<file path="src/rtl/alu_issue_capture.sv">
// rtl/alu_issue_capture.sv - ALU operand issue, opcode-dependent settle wait and 64-bit Z capture with valid/ready
// Optional feature macro: ALU_ISSUE_FLAGS_EN adds registered z_zero / z_neg result flags.
module alu_issue_capture #(
    parameter int unsigned SIMPLE_WAIT = 1,
    parameter int unsigned MULDIV_WAIT = 6,
    parameter int unsigned CNT_W       = 4
) (
    input  logic        clock,
    input  logic        clear,
    input  logic        start,
    input  logic [31:0] y_in,
    input  logic [31:0] b_in,
    input  logic [4:0]  op_in,
    output logic        busy,
    output logic [31:0] alu_a,
    output logic [31:0] alu_b,
    output logic [4:0]  alu_op,
    input  logic [63:0] alu_c,
    output logic [31:0] z_low,
    output logic [31:0] z_high,
    output logic        z_valid,
    input  logic        z_ready,
`ifdef ALU_ISSUE_FLAGS_EN
    output logic        z_zero,
    output logic        z_neg,
`endif
    output logic        illegal_op
);

    localparam logic [4:0] OP_ADD = 5'b00011;
    localparam logic [4:0] OP_DIV = 5'b01111;
    localparam logic [4:0] OP_MUL = 5'b10000;
    localparam logic [4:0] OP_MAX = 5'b10011;

    typedef enum logic [1:0] {
        S_IDLE    = 2'd0,
        S_SETTLE  = 2'd1,
        S_CAPTURE = 2'd2,
        S_PRESENT = 2'd3
    } state_t;

    state_t             r_state;
    logic [CNT_W-1:0]   r_cnt;
    logic               r_busy;
    logic [31:0]        r_alu_a;
    logic [31:0]        r_alu_b;
    logic [4:0]         r_alu_op;
    logic [31:0]        r_z_low;
    logic [31:0]        r_z_high;
    logic               r_z_valid;
    logic               r_illegal;

    // Settle time is chosen from the incoming opcode at issue; mul/div need the long wait.
    logic               w_in_muldiv;
    assign w_in_muldiv = (op_in == OP_MUL) || (op_in == OP_DIV);

`ifdef ALU_ISSUE_FLAGS_EN
    logic               r_z_zero;
    logic               r_z_neg;
    logic               w_held_muldiv;
    logic               w_flag_zero;
    logic               w_flag_neg;

    // Mul/div produce a full 64-bit result, so zero covers all of C; sign comes from the
    // product MSB for Multiply and from the quotient MSB for Divide.
    assign w_held_muldiv = (r_alu_op == OP_MUL) || (r_alu_op == OP_DIV);
    assign w_flag_zero   = w_held_muldiv ? (alu_c == 64'd0) : (alu_c[31:0] == 32'd0);
    assign w_flag_neg    = (r_alu_op == OP_MUL) ? alu_c[63] : alu_c[31];

    assign z_zero = r_z_zero;
    assign z_neg  = r_z_neg;
`endif

    // Issue/settle/capture/present sequencer with all outputs registered.
    always_ff @(posedge clock) begin
        if (!clear) begin
            r_state   <= S_IDLE;
            r_cnt     <= '0;
            r_busy    <= 1'b0;
            r_alu_a   <= 32'd0;
            r_alu_b   <= 32'd0;
            r_alu_op  <= OP_ADD;
            r_z_low   <= 32'd0;
            r_z_high  <= 32'd0;
            r_z_valid <= 1'b0;
            r_illegal <= 1'b0;
`ifdef ALU_ISSUE_FLAGS_EN
            r_z_zero  <= 1'b0;
            r_z_neg   <= 1'b0;
`endif
        end else begin
            case (r_state)
                S_IDLE: begin
                    if (start) begin
                        r_alu_a   <= y_in;
                        r_alu_b   <= b_in;
                        r_alu_op  <= op_in;
                        r_cnt     <= w_in_muldiv ? CNT_W'(MULDIV_WAIT) : CNT_W'(SIMPLE_WAIT);
                        r_illegal <= (op_in > OP_MAX);
                        r_busy    <= 1'b1;
                        r_state   <= S_SETTLE;
                    end
                end
                S_SETTLE: begin
                    r_cnt <= r_cnt - CNT_W'(1);
                    if (r_cnt == CNT_W'(1)) begin
                        r_state <= S_CAPTURE;
                    end
                end
                S_CAPTURE: begin
                    // An illegal opcode still captures whatever C the ALU is holding.
                    r_z_low   <= alu_c[31:0];
                    r_z_high  <= alu_c[63:32];
                    r_z_valid <= 1'b1;
`ifdef ALU_ISSUE_FLAGS_EN
                    r_z_zero  <= w_flag_zero;
                    r_z_neg   <= w_flag_neg;
`endif
                    r_state   <= S_PRESENT;
                end
                S_PRESENT: begin
                    // start in the acceptance cycle is dropped: it is only sampled in IDLE.
                    if (z_ready) begin
                        r_z_valid <= 1'b0;
                        r_busy    <= 1'b0;
                        r_state   <= S_IDLE;
                    end
                end
                default: begin
                    r_state <= S_IDLE;
                    r_busy  <= 1'b0;
                end
            endcase
        end
    end

    assign busy       = r_busy;
    assign alu_a      = r_alu_a;
    assign alu_b      = r_alu_b;
    assign alu_op     = r_alu_op;
    assign z_low      = r_z_low;
    assign z_high     = r_z_high;
    assign z_valid    = r_z_valid;
    assign illegal_op = r_illegal;

endmodule
</file>
<file path="config.mk">
export PLATFORM = ihp-sg13g2
export DESIGN_NAME = alu_issue_capture
export DESIGN_NICKNAME = d
export VERILOG_FILES = /design/src/rtl/alu_issue_capture.sv
export SDC_FILE = /design/constraint.sdc
export NUM_CORES = 1
export LEC_CHECK = 0
export ABC_AREA = 0
export BUFFER_PORTS_ARGS = -buffer_cell sg13g2_buf_2
export CORE_MARGIN = 20
export CORE_UTILIZATION = 54
export DETAILED_ROUTE_END_ITERATION = 16
export HOLD_SLACK_MARGIN = 0.02
export PLACE_DENSITY = 0.95
export SLEW_MARGIN = 15
export SYNTH_ARGS = -nofsm -noshare
export SYNTH_HDL_FRONTEND = slang
export SYNTH_SLANG_ARGS = --single-unit
</file>
<file path="constraint.sdc">
create_clock -name clock -period 2.1 [get_ports clock]
set_input_delay 0.105 -clock clock [delete_from_list [all_inputs] [get_ports clock]]
set_output_delay 0.105 -clock clock [all_outputs]
set_load 0.05 [all_outputs]
</file>
== Word level (Yosys, flattened, before mapping) ==
Cells that the tools add are included.

* Register bits after elaboration: 142
* Bits of input ports: 137
* Output and inout bits: 136
* Word-level logic and storage cells: 42

* Add/sub/neg operators: 1
* $lt $le $gt $ge: 1
* Equal/unequal tests: 9
* Mux-type cells: 11
* Reductions and logical operators: 10

{| class="wikitable"
|+ Operator list
! operator !! number
|-
| $pmux 2 s4 || 1
|-
| $pmux 4 s2 || 1
|-
| $mux 2 || 3
|-
| $ne 2x2->1 const B || 3
|-
| $reduce_and 2->1 || 3
|-
| $reduce_and 3->1 || 2
|-
| $reduce_bool 2->1 || 3
|-
| $eq 5x4->1 const B || 1
|-
| $eq 5x5->1 const B || 1
|-
| $gt 5x5->1 const B || 1
|-
| $eq 2x2->1 const B || 2
|-
| $eq 4x1->1 const B || 1
|-
| $mux 4 || 1
|-
| $pmux 1 s2 || 2
|-
| $sub 4x1->4 const B || 1
|-
| $mux 3 || 1
|-
| $eq 2x1->1 const B || 1
|-
| $logic_not 2->1 || 1
|-
| $mux 1 || 2
|-
| $logic_or 1x1->1 || 1
|}

== Depth between registers and ports, before layout ==
Gate-level depths: netlist (run 1).

* Depth after elaboration: 5
* Depth in mapped cells: 7
* Depth with buffers taken out: 4

== Least setup slack after synthesis (run 1) ==
No wires, ideal clock.

* Path type: flip-flop to flip-flop
* From: register r_state[0]
* To: register r_alu_b[12], in the netlist alu_b[12]
* Library setup time: 0.124 ns
* Arrival time: 0.724 ns
* Data required time: 1.976 ns
* Slack: 1.252 ns
* Cell stages (with the launch flop): 8
* Buffers on the path: 3
* Period minus slack after synthesis: 0.848 ns
* Cells stage by stage: dfrbpq_1 buf_4 nand2b_2 nor2_2 buf_8 buf_8 nand2_1 a21oi_2

* Cells in the longest elaborated chain, start to end: 2

{| class="wikitable"
|+ Ends and longest elaborated chain
! element !! line !! text
|-
| start: declaration || 42 || <nowiki>state_t r_state;</nowiki>
|-
| start signal: assignment || 77 || <nowiki>r_state <= S_IDLE;</nowiki>
|-
| start signal: assignment || 101 || <nowiki>r_state <= S_SETTLE;</nowiki>
|-
| start signal: assignment || 107 || <nowiki>r_state <= S_CAPTURE;</nowiki>
|-
| $logic_not 2->1 || 92 || <nowiki>case (r_state)</nowiki>
|-
| $reduce_and 2->1 (no source line) || n/a ||
|-
| end signal: assignment || 96 || <nowiki>r_alu_b <= b_in;</nowiki>
|-
| end: declaration || 46 || <nowiki>logic [31:0] r_alu_b;</nowiki>
|}

No other way between the ends.
A chain may end at the register's enable or synchronous reset.

== Worst setup path after layout (run 1) ==
* From: register r_state[0]
* To: register r_alu_a[17], in the netlist alu_a[17]

* Cells in the longest elaborated chain, start to end: 2

{| class="wikitable"
|+ Ends and longest elaborated chain
! element !! line !! text
|-
| $logic_not 2->1 || 92 ||
|-
| $reduce_and 2->1 (no source line) || n/a ||
|-
| end signal: assignment || 95 || <nowiki>r_alu_a <= y_in;</nowiki>
|-
| end: declaration || 45 || <nowiki>logic [31:0] r_alu_a;</nowiki>
|}

No other way between the ends.

==> results.yml, run 1 <==
status:
  outcome: "finished, violations left"
  violations: "fanout limit"
grt:
  grt_usage_pct: 16.3
  grt_overflow: 0
  grt_max_degree: 17
  grt_pass1_vias: 7522
  grt_first_pass_wirelength_microns: 63100
  antenna_found_initial: 0
die:
  fp.coreArea_sq_um: 21200
  io_pins: 273
  start_util_pct: 55.6
  die_w_microns: 188
  die_h_microns: 188
  rows: 38
  tap_cells: 0
  die_area_sq_um: 35200
setup_path:
  critPathArrivalTime_ns: 1.76
  required_ns: 2.32
  endpoint_kind: "flop"
  reg2reg_from: "r_state[0]"
  cp_max_fo: 8
  start_kind: "flop"
  startpoint: "r_state[0]"
  crit_type: "reg2reg"
sta:
  fanout_violations: 1
  finalCriticalPeriod_ns: 1.54
  clock_skew_ns: 0.0157
  tightest_slew_ns: 0.336
  whs_ns: 0.0666
  max_freq_ghz: 0.648
  rsz0062_at_grt: "no"
  setup_tns_ns: 0
  setup_viol: 0
  hold_violations: 0
  setup_ws_ns: 0.557
  slew_headroom_pct: 86.6
  slew_viol_final: 0
  period_share_pct: 73.5
drt:
  wl_per_cell_microns: 34.2
  drc: 0
  vias_per_cell: 6.00
  drtIter0Drc: 778
  antenna_left: 0
  drt-total-wl_microns: 44000
  vias: 7712
  firstDrtPassIters: 5
finish:
  area_delta_synth_final_pct: 59.7
  fillers: 549
  stdcell_count: 1286
  drive_gt1_share_pct: 27.4
  nNetsFinal: 1411
  diodes: 0
clock_network:
  cts_tree: "built"
  cts_sinks: 142
  cts-buffers-inserted: 49
  h-tree-depth: 5
  clkLatencyLatePin_ns: 0.37
  root_buffer: "buf_8"
  clk_pin_slew_ns: 0.02
  clock_path_buffers: 3
placement:
  post-place-ws_ns: 0.690
  place_hpwl_microns: 23600
  gp_congestion: 0.632
  portBuffers: 272
  dp_cells: 1088
synthesis:
  syn_area_sq_um: 11800
  yosys_warnings: 1
  yosysTopAreaCellShare_pct: 59.1
  yosys.area.top_type: "dfrbpq_1"
  postSynthAreaPerCell_sq_um: 18.1
  post_synth_num_cell_types: 30
  syn_inst: 649
  synth-seq-cells: 142
  synth.area.top_cells: "dfrbpq_1 59%, a21oi_1 11%, nand2_1 6.9%, o21ai_1 5.6%, nand2b_1 5.1%"
  ys_seq_area_share_pct: 59.1
  synthFlopType: "dfrbpq_1"
power_and_ir_drop:
  ir_worst_vdd_mv: 13.3
  leakage_uw: 0.355
  power_density_nw_per_um2: 440
worst_hold_path:
  hp-class: "in2reg"
  min-delay-start: "start"
flow_run:
  maxCapViolCount: 0
[placed cells by master, fill, tap and decap left out, drive strengths merged, types with 3 or more instances in the layout]
cell,count
nand2b,67
a21oi,140
nand3,4
and2,3
nand2,136
tiehi,142
nor2,8
o21ai,73
dfrbpq,142
buf,404
dlygate4sd3,135
inv,17
[Yosys cell counts (3+ instances only)]
| cell type | count |
|---|---|
| dfrbpq_1 | 142 |
| a21oi_1 | 138 |
| nand2_1 | 112 |
| o21ai_1 | 73 |
| nand2b_1 | 66 |
| nand2_2 | 24 |
| buf_8 | 22 |
| buf_1 | 21 |
| buf_4 | 10 |
| nor2_1 | 7 |
| buf_2 | 4 |
| nand3_1 | 4 |
| and2_1 | 3 |
[final timing paths]
kind,endpoint,slack [ns],depth (start not counted)
worst max register to register,alu_a[17],0.56,7
worst min register to register,alu_op[4],0.31,2
worst max-delay path,alu_a[17],0.56,7
worst min-delay path,r_cnt[1],0.07,4
[area by class of cell]
type                    count  area, sq um  area share (%)
flip-flops and latches    142         6960            37.0
repair buffers            490         5280            28.1
multi-input cells         446         3940            20.9
clock buffers              49         1500            8.00
tie cells                 142         1030            5.48
clock inverters            14         76.2           0.405
inverters                   3         18.1          0.0965
[metrics by stage]
step	util, %	total power [uW]	cell area [sq um]
floorplan	-	4480	12800
global placement	70.9	4690	15000
finish	88.8	8280	18800
CTS	88.8	8160	18800
detailed placement	70.9	4710	15000
global route	88.8	8450	18800
[critical path, cell delays in order (launching register included)]
cell and delay [ns]:
dfrbpq_1 0.23, nand2b_2 0.15, buf_1 0.15, buf_1 0.20, buf_1 0.20, buf_1 0.23, o21ai_1 0.12, a21oi_1 0.12
[registers in the layout, indices dropped and copies added, names as in the netlist]
signal,count
r_state,2
z_high,32
alu_op,5
z_low,32
illegal_op,1
r_cnt,4
alu_b,32
alu_a,32
z_valid,1
busy,1
[power by group]
group          total, uW  internal (uW)  switching [uW]
Combinational       1010            396             610
Clock               3350           2280            1080
Sequential          3920           3850            66.7
Total               8280           6520            1750
[metal layers]
metal,global-route usage (%),wire length [microns],part of all wire [%]
Metal5,0.216,192,0.44
Metal4,2.57,4490,10
Metal3,23.2,18000,41
Metal2,41.8,21400,49
[kinds of logic (layout without fill, tap and decap cells)]
group	Yosys count	count (layout)	synth area share, %
xor gates and xnor gates	1	1	0.123
DFF	142	142	59.1
other	1	142	0.0617
and+or+nand+nor	227	227	16.2
buffers and inverters	60	556	7.40
muxes	2	2	0.308
AOI/OAI and AO/OA	216	216	16.8
[timing repair]
| action | 4_1_cts | 5_1_grt |
|---|---|---|
| setup buffers | 0 | 0 |
| gates resized for setup | 0 | 0 |
| hold buffers | 135 | 0 |
| hold endpoints to repair | 136 | 0 |
Note: power is estimated with default switching activity, not from simulation.
==> inputs of run 2 (changes only) <==
--- a/config.mk
+++ b/config.mk
@@ -5,13 +5,13 @@
 export SDC_FILE = /design/constraint.sdc
 export NUM_CORES = 1
 export LEC_CHECK = 0
-export ABC_AREA = 0
+export ABC_AREA = 1
 export BUFFER_PORTS_ARGS = -buffer_cell sg13g2_buf_2
 export CORE_MARGIN = 20
-export CORE_UTILIZATION = 54
+export CORE_UTILIZATION = 50
 export DETAILED_ROUTE_END_ITERATION = 16
 export HOLD_SLACK_MARGIN = 0.02
-export PLACE_DENSITY = 0.95
+export PLACE_DENSITY = 0.94
 export SLEW_MARGIN = 15
 export SYNTH_ARGS = -nofsm -noshare
 export SYNTH_HDL_FRONTEND = slang
==> constraint.sdc (replaced) <==
create_clock -name clock -period 1.6 [get_ports clock]
set_input_delay 0.08 -clock clock [delete_from_list [all_inputs] [get_ports clock]]
set_output_delay 0.08 -clock clock [all_outputs]
set_load 0.05 [all_outputs]
==> run 2 against run 1 <==
The run still ends with fanout limit unresolved. Count of clock-buffer cells in the layout stayed put. Die area is 3.2% higher. Synthesized cell count is 1.8% higher. Critical path type unchanged. Non-clock buffer count is 11 lower. Design area is 1.6% lower. Combinational power is 93% higher. Global-route usage is 0.36 points lower. Via count is 1.1% higher. Sequential cell count stayed put. Core utilization is 5.3 points lower. Routed wire length is 0.63% higher. Clock power is 33% higher. Largest power group unchanged.
==> results.yml, run 2 <==
clock_network:
  clock_path_buffers: 3
  root_buffer: "buf_8"
  h-tree-depth: 5
  cts-buffers-inserted: 49
  clk_pin_slew_ns: 0.03
  clkLatencyLatePin_ns: 0.37
  cts_sinks: 142
  cts_tree: "built"
power_and_ir_drop:
  pwr-share-comb_pct: 16.4
  leakage_uw: 0.444
  finalPower_uw: 11900
  switchingPower_uw: 2950
  p_sw_share_pct: 24.8
  power_density_nw_per_um2: 641
  p_clk_share_pct: 37.6
  p_int_uw: 8920
  ir_worst_vdd_mv: 7.80
  seq_power_share_pct: 46.0
finish:
  diodes: 0
  drive_gt1_share_pct: 25.8
  nNetsFinal: 1422
  area_delta_synth_final_pct: 63.2
  final_cell_area_sq_um: 18500
  fillers: 625
  final_common_cell: "buf_2"
  mostFrequentLayoutCells: "277 x buf_2, 155 x inv_1, 143 x a21oi_1, 142 x dfrbpq_1, 142 x tiehi"
sta:
  slew_headroom_pct: 89.8
  tightest_slew_ns: 0.255
  slew_viol_final: 0
  hold_violations: 0
  setup_ws_ns: 0.107
  finalCriticalPeriod_ns: 1.49
  period_share_pct: 93.3
  setup_tns_ns: 0
  whs_ns: 0.0323
  setup_viol: 0
  max_freq_ghz: 0.670
  fanout_violations: 1
  rsz0062_at_grt: "no"
  clock_skew_ns: 0.00874
grt:
  grt_first_pass_wirelength_microns: 62600
  grt_max_degree: 17
  grt_usage_pct: 16.0
  antenna_found_initial: 0
  grt_pass1_vias: 7390
  grt_overflow: 0
synthesis:
  syn_area_sq_um: 11300
  yosysTopAreaCellShare_pct: 61.4
  ys_seq_area_share_pct: 61.4
  yosys.area.top_type: "dfrbpq_1"
  synthFlopType: "dfrbpq_1"
  synth-seq-cells: 142
  post_synth_num_cell_types: 21
  yosysMostFrequentCell: "a21oi_1"
  postSynthAreaPerCell_sq_um: 17.2
  yosys_warnings: 1
  syn_inst: 661
  ys_top_cells_by_count: "143 x a21oi_1, 142 x dfrbpq_1, 141 x inv_1"
  synth.area.top_cells: "dfrbpq_1 61%, a21oi_1 11%, o21ai_1 11%, inv_1 6.8%, buf_8 2.3%"
die:
  die_w_microns: 191
  die_h_microns: 191
  tap_cells: 0
  fp.coreArea_sq_um: 22100
  io_pins: 273
  rows: 39
  start_util_pct: 51.2
  die_area_sq_um: 36300
setup_path:
  endpoint_kind: "flop"
  worst-r2r-cell-count: 7
  crit_chain: "nor2_2 > nand2_2 > buf_2 > buf_1 > o21ai_1 > a21oi_1 > dlygate4sd3_1"
  cp_max_fo: 8
  reg2reg_setup_slack_ns: 0.11
  start_kind: "flop"
  required_ns: 1.85
  cpMaxStageDelayCell: "dlygate4sd3_1"
  critPathArrivalTime_ns: 1.74
  critPathMaxStageDelay_ns: 0.39
  rr_endpoint: "alu_b[21]"
  reg2reg_from: "r_state[0]"
  crit_type: "reg2reg"
drt:
  top_layer: "Metal5"
  metal2_length_microns: 21400
  drtIter0Drc: 966
  vias: 7797
  dr_wl_metal4_microns: 5200
  firstDrtPassIters: 5
  drc: 0
  drt-total-wl_microns: 44300
  antenna_left: 0
  wl_per_cell_microns: 34.2
  metal3WireLength_microns: 17600
  vias_per_cell: 6.01
placement:
  gp_congestion: 0.630
  place_hpwl_microns: 23500
  placed_cell_area_sq_um: 14700
  post-place-ws_ns: 0.407
  portBuffers: 272
status:
  outcome: "finished, violations left"
  violations: "fanout limit"
worst_hold_path:
  hold_end: "r_state[0]"
  hp-class: "in2reg"
  min-delay-start: "start"
  whs_path_depth: 3
flow_run:
  maxCapViolCount: 0
-- run 2: repair_timing --
action	CTS	global route
resized for setup	0	1
hold endpoints to repair	136	0
hold buffers	135	0
endpoints found under the setup margin	0	1
setup buffers	0	2
-- run 2: logic make-up after synthesis --
family / count (synthesis) / synth area share [%]
simple gates: 48 / 3.44
compound gates: 279 / 22.3
buf+inv: 190 / 12.7
other cells: 1 / 0.0640
flops: 142 / 61.4
xor+xnor: 1 / 0.128
-- run 2: cell type report --
cell class,instances,area [sq um],area share (%)
sequential,142,6960,37.6
timing repair buffer,479,5220,28.2
multi-input combinational,328,2940,15.9
clock buffer,49,1500,8.13
tie,142,1030,5.57
inverter,143,786,4.25
clock inverter,14,76.2,0.412
-- run 2: worst max-delay path: cells and delay by family, from the launching register on --
kind,cells,cell delay [ns]
AOI/OAI and AO/OA,2,0.22
and+or+nand+nor,2,0.21
buffers and inverters,3,0.68
DFF,1,0.25
-- run 2: worst max path at each step --
stage | depth (start not counted) | startpoint | slack [ns] | endpoint
after global placement | 7 | r_state[0] | 0.47 | alu_b[10]
after global routing | 7 | r_state[0] | 0.04 | alu_b[21]
final | 7 | r_state[0] | 0.11 | alu_b[21]
after CTS | 7 | r_state[0] | 0.10 | alu_b[21]
after floorplan | 8 | r_state[1] | 0.74 | alu_b[18]
after detailed placement | 7 | r_state[0] | 0.41 | alu_a[2]
-- run 2: per-stage QoR --
step                std cells  utilization, %
floorplan                 802               -
global placement         1097            66.4
detailed placement       1097            66.4
CTS                      1295            83.5
global route             1297            83.6
finish                   1297            83.6
-- run 2: power by group through the flow --
stage	Combinational [uW]	Sequential, uW	Clock (uW)
after global routing	2040	5480	4600
after floorplan	540	5990	0
final	1950	5460	4460
after global placement	1530	5440	0
after CTS	1810	5430	4320
after detailed placement	1570	5460	0
-- run 2: routing by layer --
metal | vias to the layer above | global-route usage (%)
Metal1 | 3372 | -
Metal2 | 3752 | 41.5
Metal3 | 655 | 21.5
Metal4 | 18 | 3.69
Metal5 | - | 0
